==> src/rtl/prog_loader_pkg.sv <==
// Shared types and constants for the byte-stream program loader.
package prog_loader_pkg;

   localparam int ADDR_W_DEFAULT = 9;
   localparam int DATA_W_DEFAULT = 32;
   localparam int MAX_WORDS      = 2**ADDR_W_DEFAULT;
   localparam int BYTES_PER_WORD = DATA_W_DEFAULT / 8;
   localparam int LEN_W          = 16;

   typedef enum logic [2:0] {
      IDLE,
      LEN_HI,
      LEN_LO,
      PAYLOAD,
      WRITE,
      CSUM,
      RUN,
      ERR
   } loaderState_t;

   // A program must hold at least one word and fit the instruction RAM.
   function automatic logic lenOk(input logic [LEN_W-1:0] len, input int maxWords);
      return (len != '0) && (int'(len) <= maxWords);
   endfunction

endpackage

==> src/rtl/prog_loader_byte_packer.sv <==
// Assembles big-endian stream bytes into instruction words; clear discards a partial word.
module byte_packer
   import prog_loader_pkg::*;
#(
   parameter int DATA_W = DATA_W_DEFAULT
) (
   input  logic              clock,
   input  logic              reset,
   input  logic              clear,
   input  logic              shiftEn,
   input  logic [7:0]        inByte,
   output logic [DATA_W-1:0] wordNext,
   output logic              wordDone
);

   localparam int BPW   = DATA_W / 8;
   localparam int CNT_W = (BPW > 1) ? $clog2(BPW) : 1;

   // Only the low bytes are kept; the oldest byte leaves through wordNext.
   logic [DATA_W-9:0] shiftReg;
   logic [CNT_W-1:0]  byteCnt;

   assign wordNext = {shiftReg, inByte};
   assign wordDone = shiftEn && (byteCnt == CNT_W'(BPW - 1));

   // NOTE: sequential state uses non-blocking assignments so every register samples pre-edge values.
   always_ff @(posedge clock or posedge reset) begin
      if (reset) begin
         shiftReg <= '0;
         byteCnt  <= '0;
      end else if (clear) begin
         shiftReg <= '0;
         byteCnt  <= '0;
      end else if (shiftEn) begin
         shiftReg <= wordNext[DATA_W-9:0];
         byteCnt  <= wordDone ? '0 : byteCnt + CNT_W'(1);
      end
   end

endmodule

==> src/rtl/prog_loader.sv <==
// Loads a length-prefixed big-endian word stream into instruction RAM, then raises working.
// Optional trailing XOR checksum byte is enabled by defining LOADER_CHECKSUM_EN.
module prog_loader
   import prog_loader_pkg::*;
#(
   parameter int ADDR_W = ADDR_W_DEFAULT,
   parameter int DATA_W = DATA_W_DEFAULT
) (
   input  logic              clock,
   input  logic              reset,
   input  logic              start,
   input  logic              in_valid,
   input  logic [7:0]        in_data,
   output logic              in_ready,
   output logic [ADDR_W-1:0] addr,
   output logic              wr,
   output logic [DATA_W-1:0] wdata,
   output logic              working,
   output logic              error,
   output logic [ADDR_W:0]   words_loaded
);

   localparam int MAX_LOAD = 2**ADDR_W;

   loaderState_t     state;
   logic [LEN_W-1:0] lenReg;
   logic [LEN_W-1:0] lenNext;
   logic             accept;
   logic             lastWord;
   logic             wordDone;
   logic [DATA_W-1:0] wordNext;
`ifdef LOADER_CHECKSUM_EN
   logic [7:0]       csum;
`endif

   // NOTE: in_ready is combinational so a start pulse can refuse the byte presented with it.
   assign in_ready = !start && (state == LEN_HI || state == LEN_LO ||
                                state == PAYLOAD || state == CSUM);
   assign accept   = in_valid && in_ready;
   assign lenNext  = {lenReg[LEN_W-1:8], in_data};
   assign lastWord = (LEN_W'(words_loaded) + LEN_W'(1)) == lenReg;

   byte_packer #(.DATA_W(DATA_W)) u_packer (
      .clock    (clock),
      .reset    (reset),
      .clear    (start),
      .shiftEn  (accept && state == PAYLOAD),
      .inByte   (in_data),
      .wordNext (wordNext),
      .wordDone (wordDone)
   );

   always_ff @(posedge clock or posedge reset) begin
      if (reset) begin
         state        <= IDLE;
         lenReg       <= '0;
         addr         <= '0;
         wr           <= 1'b0;
         wdata        <= '0;
         working      <= 1'b0;
         error        <= 1'b0;
         words_loaded <= '0;
`ifdef LOADER_CHECKSUM_EN
         csum         <= '0;
`endif
      end else if (start) begin
         state        <= LEN_HI;
         wr           <= 1'b0;
         working      <= 1'b0;
         error        <= 1'b0;
         words_loaded <= '0;
`ifdef LOADER_CHECKSUM_EN
         csum         <= '0;
`endif
      end else begin
         case (state)
            LEN_HI: begin
               if (accept) begin
                  lenReg[LEN_W-1:8] <= in_data;
                  state             <= LEN_LO;
               end
            end
            LEN_LO: begin
               if (accept) begin
                  lenReg <= lenNext;
                  if (lenOk(lenNext, MAX_LOAD)) begin
                     state <= PAYLOAD;
                  end else begin
                     state <= ERR;
                     error <= 1'b1;
                  end
               end
            end
            PAYLOAD: begin
               if (accept) begin
`ifdef LOADER_CHECKSUM_EN
                  csum <= csum ^ in_data;
`endif
                  if (wordDone) begin
                     state <= WRITE;
                     wr    <= 1'b1;
                     addr  <= words_loaded[ADDR_W-1:0];
                     wdata <= wordNext;
                  end
               end
            end
            WRITE: begin
               wr           <= 1'b0;
               words_loaded <= words_loaded + (ADDR_W+1)'(1);
               if (lastWord) begin
`ifdef LOADER_CHECKSUM_EN
                  state   <= CSUM;
`else
                  state   <= RUN;
                  working <= 1'b1;
`endif
               end else begin
                  state <= PAYLOAD;
               end
            end
`ifdef LOADER_CHECKSUM_EN
            CSUM: begin
               if (accept) begin
                  if (in_data == csum) begin
                     state   <= RUN;
                     working <= 1'b1;
                  end else begin
                     state <= ERR;
                     error <= 1'b1;
                  end
               end
            end
`endif
            IDLE, RUN, ERR: begin
               // Only start or reset leaves these states.
            end
            default: state <= IDLE;
         endcase
      end
   end

endmodule

==> config.mk <==
export PLATFORM = ihp-sg13g2
export DESIGN_NAME = prog_loader
export DESIGN_NICKNAME = d
export VERILOG_FILES = /design/src/rtl/prog_loader_pkg.sv /design/src/rtl/prog_loader_byte_packer.sv /design/src/rtl/prog_loader.sv
export SDC_FILE = /design/constraint.sdc
export NUM_CORES = 1
export LEC_CHECK = 0
export BUFFER_PORTS_ARGS = -buffer_cell sg13g2_buf_2
export CAP_MARGIN = 25
export CELL_PAD_IN_SITES_DETAIL_PLACEMENT = 1
export CELL_PAD_IN_SITES_GLOBAL_PLACEMENT = 1
export CORE_MARGIN = 20
export CORE_UTILIZATION = 51
export DETAILED_ROUTE_END_ITERATION = 6
export HOLD_SLACK_MARGIN = 0.1
export PLACE_DENSITY_LB_ADDON = 0.1
export SLEW_MARGIN = 30
export SYNTH_ARGS = -nofsm -noshare
export SYNTH_HDL_FRONTEND = slang
export SYNTH_SLANG_ARGS = --single-unit
==> constraint.sdc <==
create_clock -name clock -period 3.52 [get_ports clock]
set_input_delay 0 -clock clock [delete_from_list [all_inputs] [get_ports clock]]
set_output_delay 0 -clock clock [all_outputs]
set_load 0.01 [all_outputs]
==> summary.log, run 1 <==
[power_and_ir_drop] Max rail drop VDD 3.51 mV
[power_and_ir_drop] relative contribution of the clock network to total power 0.266
[synthesis] Seq/Total Area, Yosys 0.603
[sta] Slew Viols, Final 0
[setup_path] termination of the worst setup path addr[8]$_DFFE_PP0P_
[cts] buffer levels on the longest clock path 2
[synthesis] cell type with the largest total area after synthesis sg13g2_dfrbpq_1
[cts] clock latency at the later pin of the worst-skew pair 0.34 ns
[cts] CTS tree built
[power_and_ir_drop] internal power consumption 2.02 mW
[synthesis] portion of netlist area occupied by mux cells 0.122
[setup_path] startpoint-to-endpoint class of the critical path reg -> reg
[placed_design] Place WS 1.49 ns
[route] 1st-pass router iterations 4
[setup_path] Worst setup SP type register
[die] overall die area 27400 µm²
[sta] post-route minimum period 2.00 ns
[finish] Non-Filler Instances 519
[finish] final standard cell utilization of the core 0.620
[sta] final worst-path setup slack 1.52 ns
[power_and_ir_drop] fraction of power spent switching nets 0.162
[setup_path] setup slack of the most critical reg-to-reg path 1.52 ns
[finish] multi-input combinational cell area 2910 µm²
[route] Via density 6.08
[sta] count of endpoints failing setup in the final report 0
[setup_path] Arrival @ worst endpoint 2.22 ns
[synthesis] share of the synthesized netlist area taken by xor and xnor gates 0.0451
[finish] proportion of layout cells with a drive suffix above 1 0.173
[power_and_ir_drop] proportion of power drawn by combinational gates 0.059
[finish] most common library cell in the layout ignoring fill and taps sg13g2_dfrbpq_1
[synthesis] post-synthesis compound-gate area fraction 0.0609
[route] initial DRC count 135
[min_path] classification of the worst-slack hold path in -> reg
[die] Core Rows 32
[cts] clock-pin slew on the worst setup and hold paths 0.04 ns
[route] Metal3 WL post-DR 6740 µm
[setup_path] reg-to-reg startpoint state[1]$_DFFE_PP0P_
[die] number of I/O pins 67
[global_route] number of antenna violations at the first check in global routing 0
[cts] total clock buffers created by CTS 17
[run] max capacitance violation total 0
[min_path] worst hold path cell count 3
[sta] number of max-fanout violations in the final report 1
[setup_path] FF-to-FF path depth 5
[power_and_ir_drop] net switching power figure 0.390 mW
[global_route] grt total ovfl 0
[synthesis] synthesized cell area 8040 µm²
[synthesis] net count of the mapped netlist 401
[setup_path] required time reported for the critical path endpoint 3.74 ns
[placed_design] dpl cells 478
[placed_design] HPWL after detailed placement 11300 µm
[finish] Net count, final 520
[finish] register area 4850 µm²
[route] average wire per standard cell 29.0 µm
[synthesis] warning count from the yosys run 1
[power_and_ir_drop] sequential share of power 0.676
[sta] RSZ-0062 raised after global routing false
[cts] CTS root buffer sg13g2_buf_4
[status] run status complete, but fails checks
[setup_path] Critical Path Fanout Max 8
[finish] antenna diode count 0
[global_route] pin count of the biggest net entering global routing 17
[finish] relative area change from synthesis to final layout 16.8%
[placed_design] Port Buf Inserts 66
[die] Horiz. Die Dim 166 µm
[status] violations in the final reports fanout limit
[setup_path] terminus of the critical flop-to-flop path addr[8]$_DFFE_PP0P_
[die] Die Y 166 µm
[sta] final worst-path cycle share 0.568
[synthesis] Cell variety after synth 29
[cts] # clock sinks 99
[synthesis] number of standard cells after synthesis 389
[sta] max_slew headroom 0.666
[route] Metal2 Routed Length 8120 µm
[finish] Filler Cell Count 905
[cts] number of post-CTS setup repair buffers 0
[synthesis] simple-gate portion of the synthesized area 0.133
[synthesis] flip-flop and latch count after synthesis 99
[route] routed via count 3158
[sta] final clock skew 0.00653 ns
[route] Metal4 Routed Length 213 µm
[sta] transition time of the tightest slew-check pin 0.838 ns
[global_route] number of global-route vias before repair 3468
[sta] Fin. Hold Viols 0
[synthesis] primary flip-flop cell chosen by synthesis mapping sg13g2_dfrbpq_1
[cts] H-tree depth reported by CTS 4
[route] detailed-route DRC error count 0
[die] core area 15200 µm²
[global_route] wire length of the first global-routing pass 23800 µm
[route] antenna violation net count after detailed routing 0
[placed_design] final weighted congestion of routability-driven global placement 0.519
[sta] maximum frequency from static timing analysis 500 MHz
[synthesis] combinational family with the most area after synthesis simple AND/OR/NAND/NOR gates
[synthesis] top cells by area in the synthesized netlist sg13g2_dfrbpq_1, sg13g2_mux2_1, sg13g2_nand2_1
[power_and_ir_drop] pwr dens 256 nW/µm²
[die] tap cell count 0
[setup_path] worst setup path start state[1]$_DFFE_PP0P_
[finish] most used cells in the layout excluding fill and tap cells sg13g2_dfrbpq_1, sg13g2_buf_2, sg13g2_nand2_1, sg13g2_mux2_1, sg13g2_buf_1
[global_route] overall global routing resource usage 0.0775
[sta] aggregate negative setup slack 0 ns
[power_and_ir_drop] leakage power 370 nW
[synthesis] share of the synthesized area in the top cell type 0.603
[setup_path] type of destination of the critical path register
[synthesis] syn_area_per_cell 20.7 µm²
[route] Post-Route WL 15100 µm
[die] initial core utilization 0.531
[worst min-delay path by stage]
| stage | startpoint | endpoint | slack, ns |
|---|---|---|---|
| 2_1_floorplan | in_data[1] | lenReg[1]$_DFFE_PP0P_ | 0.1 |
| 3_3_place_gp | start | u_packer.byteCnt[0]$_DFFE_PP0P_ | 0.14 |
| 3_5_place_dp | start | u_packer.byteCnt[0]$_DFFE_PP0P_ | 0.15 |
| 4_1_cts | start | u_packer.byteCnt[0]$_DFFE_PP0P_ | 0.15 |
| 5_1_grt | start | u_packer.byteCnt[0]$_DFFE_PP0P_ | 0.14 |
| 6_report | start | u_packer.byteCnt[0]$_DFFE_PP0P_ | 0.16 |
[sequential cells by signal, indices dropped and copies added, names as in the netlist]
register	count
working	1
u_packer.shiftReg	24
state	3
error	1
addr	9
u_packer.byteCnt	2
wdata	32
lenReg	16
wr	1
words_loaded	10
[power by group through the flow]
stage,Clock [mW],Sequential (mW),Combinational (mW)
6_report,0.639,1.63,0.141
3_5_place_dp,0,1.64,0.133
4_1_cts,0.652,1.63,0.141
2_1_floorplan,0,1.64,0.0960
5_1_grt,0.695,1.63,0.154
3_3_place_gp,0,1.64,0.128
[synth_stat cells (all sizes together), types with 3 or more instances]
master and n:
mux2 54, dfrbpq 99, buf 22, nand3b 3
nand3 9, and4 3, nand2 61, and3 3
nand4 5, a221oi 3, o21ai 35, xor2 12
inv 12, nor4 4, nor2 22, a21oi 9
nor3 10, xnor2 13
[layout make-up]
class,instances,area share
Sequential cell,99,0.516
Timing Repair Buffer,122,0.118
Clock inverter,13,0.00753
Clock buffer,17,0.0417
Multi-Input combinational cell,256,0.309
Inverter,12,0.00695
[what timing repair did]
item / 4_1_cts / 5_1_grt
resized for setup: 0 / 0
hold buffers: 11 / 0
hold endpoints to repair: 45 / 0
setup endpoints to repair: 0 / 0
[through the flow]
stage	hold slack (ns)	cell area, µm²	power [mW]
final	0.163	9390	2.41
after detailed placement	0.149	8750	1.78
after floorplan	0.0956	8040	1.73
after global routing	0.142	9390	2.48
after global placement	0.141	8750	1.77
after CTS	0.150	9390	2.42
[logic make-up (layout without fill, tap and decap cells)]
kind of cell	Yosys count	in the layout
AOI/OAI and AO/OA	51	51
xor gates and xnor gates	25	25
buffers and inverters	34	164
DFF	99	99
muxes	54	54
and+or+nand+nor	126	126
[routing by layer]
metal	vias to the layer above	GRT usage	part of all wire
Metal1	1670	-	-
Metal2	1450	0.191	0.54
Metal3	38	0.126	0.45
Metal4	0	0	0.014
Metal5	-	0	0
[critical path, cell delays in order, from the launching register on]
cell and delay, ns:
sg13g2_dfrbpq_1 0.25, sg13g2_nand3b_1 0.27, sg13g2_nor4_1 0.73, sg13g2_buf_2 0.30
sg13g2_buf_2 0.15, sg13g2_mux2_1 0.17
No activity file was read; power rests on OpenSTA's default activity.
==> inputs of run 2 (changes only) <==
--- a/config.mk
+++ b/config.mk
@@ -10,7 +10,7 @@
 export CELL_PAD_IN_SITES_DETAIL_PLACEMENT = 1
 export CELL_PAD_IN_SITES_GLOBAL_PLACEMENT = 1
 export CORE_MARGIN = 20
-export CORE_UTILIZATION = 51
+export CORE_UTILIZATION = 42
 export DETAILED_ROUTE_END_ITERATION = 6
 export HOLD_SLACK_MARGIN = 0.1
 export PLACE_DENSITY_LB_ADDON = 0.1
==> constraint.sdc (replaced) <==
create_clock -name clock -period 1.61 [get_ports clock]
set_input_delay 0 -clock clock [delete_from_list [all_inputs] [get_ports clock]]
set_output_delay 0 -clock clock [all_outputs]
set_load 0.01 [all_outputs]
==> run 2 against run 1 <==
  * The run still ends with fanout limit unresolved
  * Register-to-register slack lost 1.3 ns
  * Critical path depth rose by 2
  * Cell area increased by 2.0%
  * Non-clock buffer count grew 5
  * Sequential cell count unchanged
  * Sequential power rose by 120%
  * Clock power is 120% higher
==> summary.log, run 2 (same netlist as run 1, synthesis figures left out) <==
[finish] proportion of layout cells with a drive suffix above 1 0.191 [was 0.173]
[setup_path] type of destination of the critical path register [unchanged]
[route] routed via count 3096 [was 3158]
[cts] total clock buffers created by CTS 17 [unchanged]
[route] Via density 5.91 [was 6.08]
[sta] maximum frequency from static timing analysis 713 MHz [was 500 MHz]
[finish] Net count, final 525 [was 520]
[sta] worst hold margin 0.247 ns [was 0.163 ns]
[die] number of I/O pins 67 [unchanged]
[placed_design] Port Buf Inserts 66 [unchanged]
[cts] CTS tree built [unchanged]
[setup_path] FF-to-FF path depth 7 [was 5]
[global_route] global-route track usage on Metal2 0.161 [was 0.191]
[global_route] wire length of the first global-routing pass 23300 µm [was 23800 µm]
[global_route] grt total ovfl 0 [unchanged]
[die] Die Y 178 µm [was 166 µm]
[cts] H-tree depth reported by CTS 4 [unchanged]
[finish] registers with the highest flip-flop counts wdata x32, u_packer.shiftReg x24, lenReg x16 [unchanged]
[route] Post-Route WL 14900 µm [was 15100 µm]
[sta] count of endpoints failing setup in the final report 0 [unchanged]
[sta] final worst-path cycle share 0.871 [was 0.568]
[placed_design] final weighted congestion of routability-driven global placement 0.525 [was 0.519]
[power_and_ir_drop] leakage power 556 nW [was 370 nW]
[finish] Filler Cell Count 1139 [was 905]
[status] violations in the final reports fanout limit [unchanged]
[sta] Slew Viols, Final 0 [unchanged]
[global_route] busiest layer in global routing Metal2 [unchanged]
[run] max capacitance violation total 0 [unchanged]
[setup_path] Critical Path Fanout Max 8 [unchanged]
[finish] antenna diode count 0 [unchanged]
[setup_path] startpoint-to-endpoint class of the critical path reg -> reg [unchanged]
[finish] most used cells in the layout excluding fill and tap cells sg13g2_dfrbpq_1, sg13g2_buf_2, sg13g2_nand2_1, sg13g2_mux2_1, sg13g2_buf_1 [unchanged]
[sta] RSZ-0062 raised after global routing false [unchanged]
[sta] aggregate negative setup slack 0 ns [unchanged]
[sta] post-route minimum period 1.40 ns [was 2.00 ns]
[setup_path] required time reported for the critical path endpoint 1.82 ns [was 3.74 ns]
[global_route] number of global-route vias before repair 3435 [was 3468]
[sta] final clock skew 0.00418 ns [was 0.00653 ns]
[die] Horiz. Die Dim 178 µm [was 166 µm]
[route] antenna violation net count after detailed routing 0 [unchanged]
[die] Core Rows 35 [was 32]
[cts] # clock sinks 99 [unchanged]
[sta] max_slew headroom 0.847 [was 0.666]
[die] core area 18200 µm² [was 15200 µm²]
[finish] largest register by flop count wdata [unchanged]
[die] tap cell count 0 [unchanged]
[die] overall die area 31800 µm² [was 27400 µm²]
[status] run status complete, but fails checks [unchanged]
[power_and_ir_drop] pwr dens 550 nW/µm² [was 256 nW/µm²]
[cts] buffer levels on the longest clock path 2 [unchanged]
[setup_path] Worst setup SP type register [unchanged]
[route] initial DRC count 129 [was 135]
[die] initial core utilization 0.441 [was 0.531]
[cts] CTS root buffer sg13g2_buf_4 [unchanged]
[placed_design] HPWL after detailed placement 11400 µm [was 11300 µm]
[cts] clock-pin slew on the worst setup and hold paths 0.04 ns [about the same]
[route] 1st-pass router iterations 4 [unchanged]
[setup_path] Arrival @ worst endpoint 1.61 ns [was 2.22 ns]
[route] average wire per standard cell 28.5 µm [was 29.0 µm]
[finish] most common library cell in the layout ignoring fill and taps sg13g2_dfrbpq_1 [unchanged]
[global_route] pin count of the biggest net entering global routing 17 [unchanged]
[sta] number of max-fanout violations in the final report 1 [unchanged]
[min_path] worst hold path cell count 4 [was 3]
[sta] Fin. Hold Viols 0 [unchanged]
[global_route] number of antenna violations at the first check in global routing 0 [unchanged]
[finish] max reg flops 32 [unchanged]
[global_route] overall global routing resource usage 0.0652 [was 0.0775]
[global_route] Metal3 Resource Use GR 0.106 [was 0.126]
[global_route] Metal4 usage in global routing 0 [unchanged]
[route] detailed-route DRC error count 0 [unchanged]
[power_and_ir_drop] Max rail drop VDD 7.29 mV [was 3.51 mV]
[cts] clock latency at the later pin of the worst-skew pair 0.33 ns [was 0.34 ns]
[finish] relative area change from synthesis to final layout 19.2% [was 16.8%]
[min_path] classification of the worst-slack hold path in -> reg [unchanged]
[sta] transition time of the tightest slew-check pin 0.385 ns [was 0.838 ns]
[run 2: changes by cell type in the layout (fill, tap and decap cells not counted)]
cell          delta
sg13g2_inv_2     +1
sg13g2_buf_2     -1
sg13g2_buf_4     +1
sg13g2_inv_1     -1
sg13g2_buf_8     +9
sg13g2_buf_1     -4
[run 2: worst max-delay path, stage by stage, from the launching register on]
cell             delay (ns)
sg13g2_dfrbpq_1        0.23
sg13g2_buf_1           0.21
sg13g2_nand2_1         0.16
sg13g2_xnor2_1         0.14
sg13g2_a221oi_1        0.12
sg13g2_and4_1          0.19
sg13g2_nand4_1         0.16
sg13g2_o21ai_1         0.07
[run 2: per-layer routing]
layer	routed length [µm]	share of wire
Metal3	7000	0.47
Metal2	7740	0.52
Metal4	181	0.012
Metal5	0	0
[run 2: report_power, final]
part	switching, mW	internal, mW
logic	0.167	0.154
registers	0.0634	3.49
clock network	0.624	0.774
[run 2: repair_timing]
item                                   in CTS  in global routing
resized for setup                           0                  0
setup endpoints to repair                   0                  0
setup buffers                               0                  0
hold buffers                               11                  0
endpoints found under the hold margin      54                  0
[run 2: metrics by stage]
stage	cell area, µm²	std cells	power [mW]	utilization	setup WS, ns
final	9580	524	5.27	0.526	0.208
after global routing	9580	524	5.43	0.526	0.0617
after CTS	9580	524	5.31	0.526	0.192
after detailed placement	8940	483	3.90	0.491	0.192
after global placement	8940	483	3.89	0.491	0.303
after floorplan	8050	389	3.78	-	0.386
[run 2: cell type report]
cell class,count,area (µm²),area share
Inverter,12,67.1,0.00700
Timing Repair Buffer,127,1300,0.135
Clock buffer,17,392,0.0409
Multi-Input combinational cell,256,2910,0.303
Sequential cell,99,4850,0.506
Clock inverter,13,70.8,0.00738
[run 2: worst paths after layout]
check,slack (ns),end,start
max,0.21,state[2]$_DFFE_PP0P_,words_loaded[0]$_DFFE_PP0P_
min,0.25,u_packer.shiftReg[2]$_DFFE_PP0P_,in_data[2]
max reg2reg,0.21,state[2]$_DFFE_PP0P_,words_loaded[0]$_DFFE_PP0P_
min reg2reg,0.29,error$_DFFE_PP0P_,error$_DFFE_PP0P_
max in group asynchronous,0.77,addr[7]$_DFFE_PP0P_,reset
min in group asynchronous,0.31,wdata[6]$_DFFE_PP0P_,reset
==> inputs of run 3 (changes only) <==
--- a/config.mk
+++ b/config.mk
@@ -14,6 +14,7 @@
 export DETAILED_ROUTE_END_ITERATION = 6
 export HOLD_SLACK_MARGIN = 0.1
 export PLACE_DENSITY_LB_ADDON = 0.1
+export RECOVER_POWER = 50
 export SLEW_MARGIN = 30
 export SYNTH_ARGS = -nofsm -noshare
 export SYNTH_HDL_FRONTEND = slang
==> run 3 against run 2 <==
  * The flow still finishes with violations (fanout limit)
  * Cell count unchanged
  * Worst setup slack better by 0.015 ns
  * Via count increased by 0.19%
  * Critical path depth unchanged
  * Total power hardly changed
  * Utilization down 0.54 points
  * Register-to-register slack is essentially flat
  * Cell area fell by 1.0%
  * Wire length fell by 0.38%
  * Critical endpoint unchanged
  * Clock skew barely moved
==> summary.log, run 3 (same netlist as run 1, synthesis figures left out) <==
[sta] worst hold margin 0.247 ns [about the same]
[die] overall die area 31800 µm² [unchanged]
[die] Core Rows 35 [unchanged]
[cts] CTS root buffer sg13g2_buf_4 [unchanged]
[route] initial DRC count 114 [was 129]
[status] run status complete, but fails checks [unchanged]
[finish] relative area change from synthesis to final layout 17.9% [was 19.2%]
[power_and_ir_drop] Max rail drop VDD 7.29 mV [about the same]
[setup_path] Critical Path Fanout Max 8 [unchanged]
[sta] RSZ-0062 raised after global routing false [unchanged]
[finish] proportion of layout cells with a drive suffix above 1 0.0878 [was 0.191]
[setup_path] list of cells traversed by the critical path buf_1 -> nand2_1 -> xnor2_1 -> a221oi_1 -> and4_1 -> nand4_1 -> o21ai_1 [unchanged]
[cts] CTS tree built [unchanged]
[die] initial core utilization 0.441 [unchanged]
[die] Die Y 178 µm [unchanged]
[finish] Final Instance Area 9490 µm² [was 9580 µm²]
[die] tap cell count 0 [unchanged]
[route] antenna violation net count after detailed routing 0 [unchanged]
[setup_path] reg-to-reg startpoint words_loaded[0]$_DFFE_PP0P_ [unchanged]
[setup_path] startpoint-to-endpoint class of the critical path reg -> reg [unchanged]
[sta] Fin. Hold Viols 0 [unchanged]
[finish] most used cells in the layout excluding fill and tap cells sg13g2_dfrbpq_1, sg13g2_buf_1, sg13g2_nand2_1, sg13g2_mux2_1, sg13g2_o21ai_1 [was sg13g2_dfrbpq_1, sg13g2_buf_2, sg13g2_nand2_1, sg13g2_mux2_1, sg13g2_buf_1]
[placed_design] final weighted congestion of routability-driven global placement 0.525 [unchanged]
[sta] count of endpoints failing setup in the final report 0 [unchanged]
[setup_path] Worst setup SP type register [unchanged]
[finish] max reg flops 32 [unchanged]
[placed_design] Port Buf Inserts 66 [unchanged]
[power_and_ir_drop] leakage power 555 nW [was 556 nW]
[setup_path] slowest stage cell on the critical path sg13g2_dfrbpq_1 [unchanged]
[sta] Slew Viols, Final 0 [unchanged]
[sta] final worst-path cycle share 0.861 [was 0.871]
[global_route] grt total ovfl 0 [unchanged]
[setup_path] required time reported for the critical path endpoint 1.82 ns [about the same]
[sta] post-route minimum period 1.39 ns [was 1.40 ns]
[finish] largest register by flop count wdata [unchanged]
[route] average wire per standard cell 28.4 µm [was 28.5 µm]
[min_path] worst hold start in_data[2] [unchanged]
[cts] clock-pin slew on the worst setup and hold paths 0.04 ns [about the same]
[global_route] number of antenna violations at the first check in global routing 0 [unchanged]
[sta] number of max-fanout violations in the final report 1 [unchanged]
[sta] maximum frequency from static timing analysis 721 MHz [was 713 MHz]
[setup_path] Arrival @ worst endpoint 1.59 ns [was 1.61 ns]
[sta] transition time of the tightest slew-check pin 0.385 ns [unchanged]
[die] core area 18200 µm² [unchanged]
[setup_path] FF-to-FF path depth 7 [unchanged]
[route] routed via count 3102 [was 3096]
[die] number of I/O pins 67 [unchanged]
[global_route] wire length of the first global-routing pass 23300 µm [unchanged]
[route] Post-Route WL 14900 µm [about the same]
[global_route] overall global routing resource usage 0.0652 [unchanged]
[finish] antenna diode count 0 [unchanged]
[cts] buffer levels on the longest clock path 2 [unchanged]
[cts] H-tree depth reported by CTS 4 [unchanged]
[min_path] worst hold path cell count 4 [unchanged]
[cts] total clock buffers created by CTS 17 [unchanged]
[cts] # clock sinks 99 [unchanged]
[placed_design] placed inst area 8940 µm² [unchanged]
[global_route] pin count of the biggest net entering global routing 17 [unchanged]
[finish] most common library cell in the layout ignoring fill and taps sg13g2_dfrbpq_1 [unchanged]
[sta] aggregate negative setup slack 0 ns [unchanged]
[global_route] number of global-route vias before repair 3435 [unchanged]
[status] violations in the final reports fanout limit [unchanged]
[placed_design] HPWL after detailed placement 11400 µm [unchanged]
[power_and_ir_drop] pwr dens 556 nW/µm² [was 550 nW/µm²]
[cts] clock latency at the later pin of the worst-skew pair 0.34 ns [was 0.33 ns]
[route] 1st-pass router iterations 4 [unchanged]
[setup_path] largest incremental delay on the critical path 0.23 ns [about the same]
[setup_path] setup slack of the most critical reg-to-reg path 0.22 ns [was 0.21 ns]
[min_path] Worst Hold Path EP u_packer.shiftReg[2]$_DFFE_PP0P_ [unchanged]
[sta] final clock skew 0.00434 ns [was 0.00418 ns]
[finish] registers with the highest flip-flop counts wdata x32, u_packer.shiftReg x24, lenReg x16 [unchanged]
[run] max capacitance violation total 0 [unchanged]
[sta] max_slew headroom 0.847 [unchanged]
[route] detailed-route DRC error count 0 [unchanged]
[route] Via density 5.92 [was 5.91]
[setup_path] type of destination of the critical path register [unchanged]
[finish] Net count, final 525 [unchanged]
[setup_path] terminus of the critical flop-to-flop path state[2]$_DFFE_PP0P_ [unchanged]
[power_and_ir_drop] overall power consumption 5.27 mW [about the same]
[die] Horiz. Die Dim 178 µm [unchanged]
[min_path] classification of the worst-slack hold path in -> reg [unchanged]
run 3: area by class of cell:
| cell class | count | area, µm² |
|---|---|---|
| fillers | 1159 | 8740 |
| flip-flops and latches | 99 | 4850 |
| multi-input cells | 256 | 2910 |
| repair buffers | 127 | 1200 |
| clock buffers | 17 | 392 |
| clock inverters | 13 | 70.8 |
| inverters | 12 | 65.3 |
run 3: what timing repair did:
action                    in CTS  in global routing
resized for setup              0                  0
hold buffers                  11                  0
hold endpoints to repair      54                  0
setup buffers                  0                  0
run 3: power by group:
group | switching, mW | internal, mW
logic | 0.166 | 0.154
registers | 0.0631 | 3.49
clock network | 0.624 | 0.774
total | 0.852 | 4.42
run 3: stage by stage:
stage               instances  setup WS (ns)   util
finish                    524          0.223  0.520
global route              524         0.0680  0.520
CTS                       524          0.192  0.526
detailed placement        483          0.192  0.491
global placement          483          0.303  0.491
floorplan                 389          0.386      -
run 3: worst max-delay path, delay by kind of cell, from the launching register on:
family | cells | cell delay, ns
DFF | 1 | 0.23
xor gates and xnor gates | 1 | 0.13
and+or+nand+nor | 3 | 0.51
buffers and inverters | 1 | 0.21
AOI/OAI and AO/OA | 2 | 0.19
run 3: metal layers:
layer | routed length (µm) | GRT usage
Metal5 | 0 | 0
Metal4 | 219 | 0
Metal3 | 6980 | 0.106
Metal2 | 7660 | 0.161
run 3: worst max-delay path by stage:
stage / from / endpoint / slack, ns
after floorplan: words_loaded[2]$_DFFE_PP0P_ / working$_DFFE_PP0P_ / 0.39
after global placement: words_loaded[0]$_DFFE_PP0P_ / working$_DFFE_PP0P_ / 0.30
after detailed placement: words_loaded[0]$_DFFE_PP0P_ / working$_DFFE_PP0P_ / 0.19
after CTS: words_loaded[0]$_DFFE_PP0P_ / working$_DFFE_PP0P_ / 0.19
after global routing: words_loaded[0]$_DFFE_PP0P_ / working$_DFFE_PP0P_ / 0.07
final: words_loaded[0]$_DFFE_PP0P_ / state[2]$_DFFE_PP0P_ / 0.22
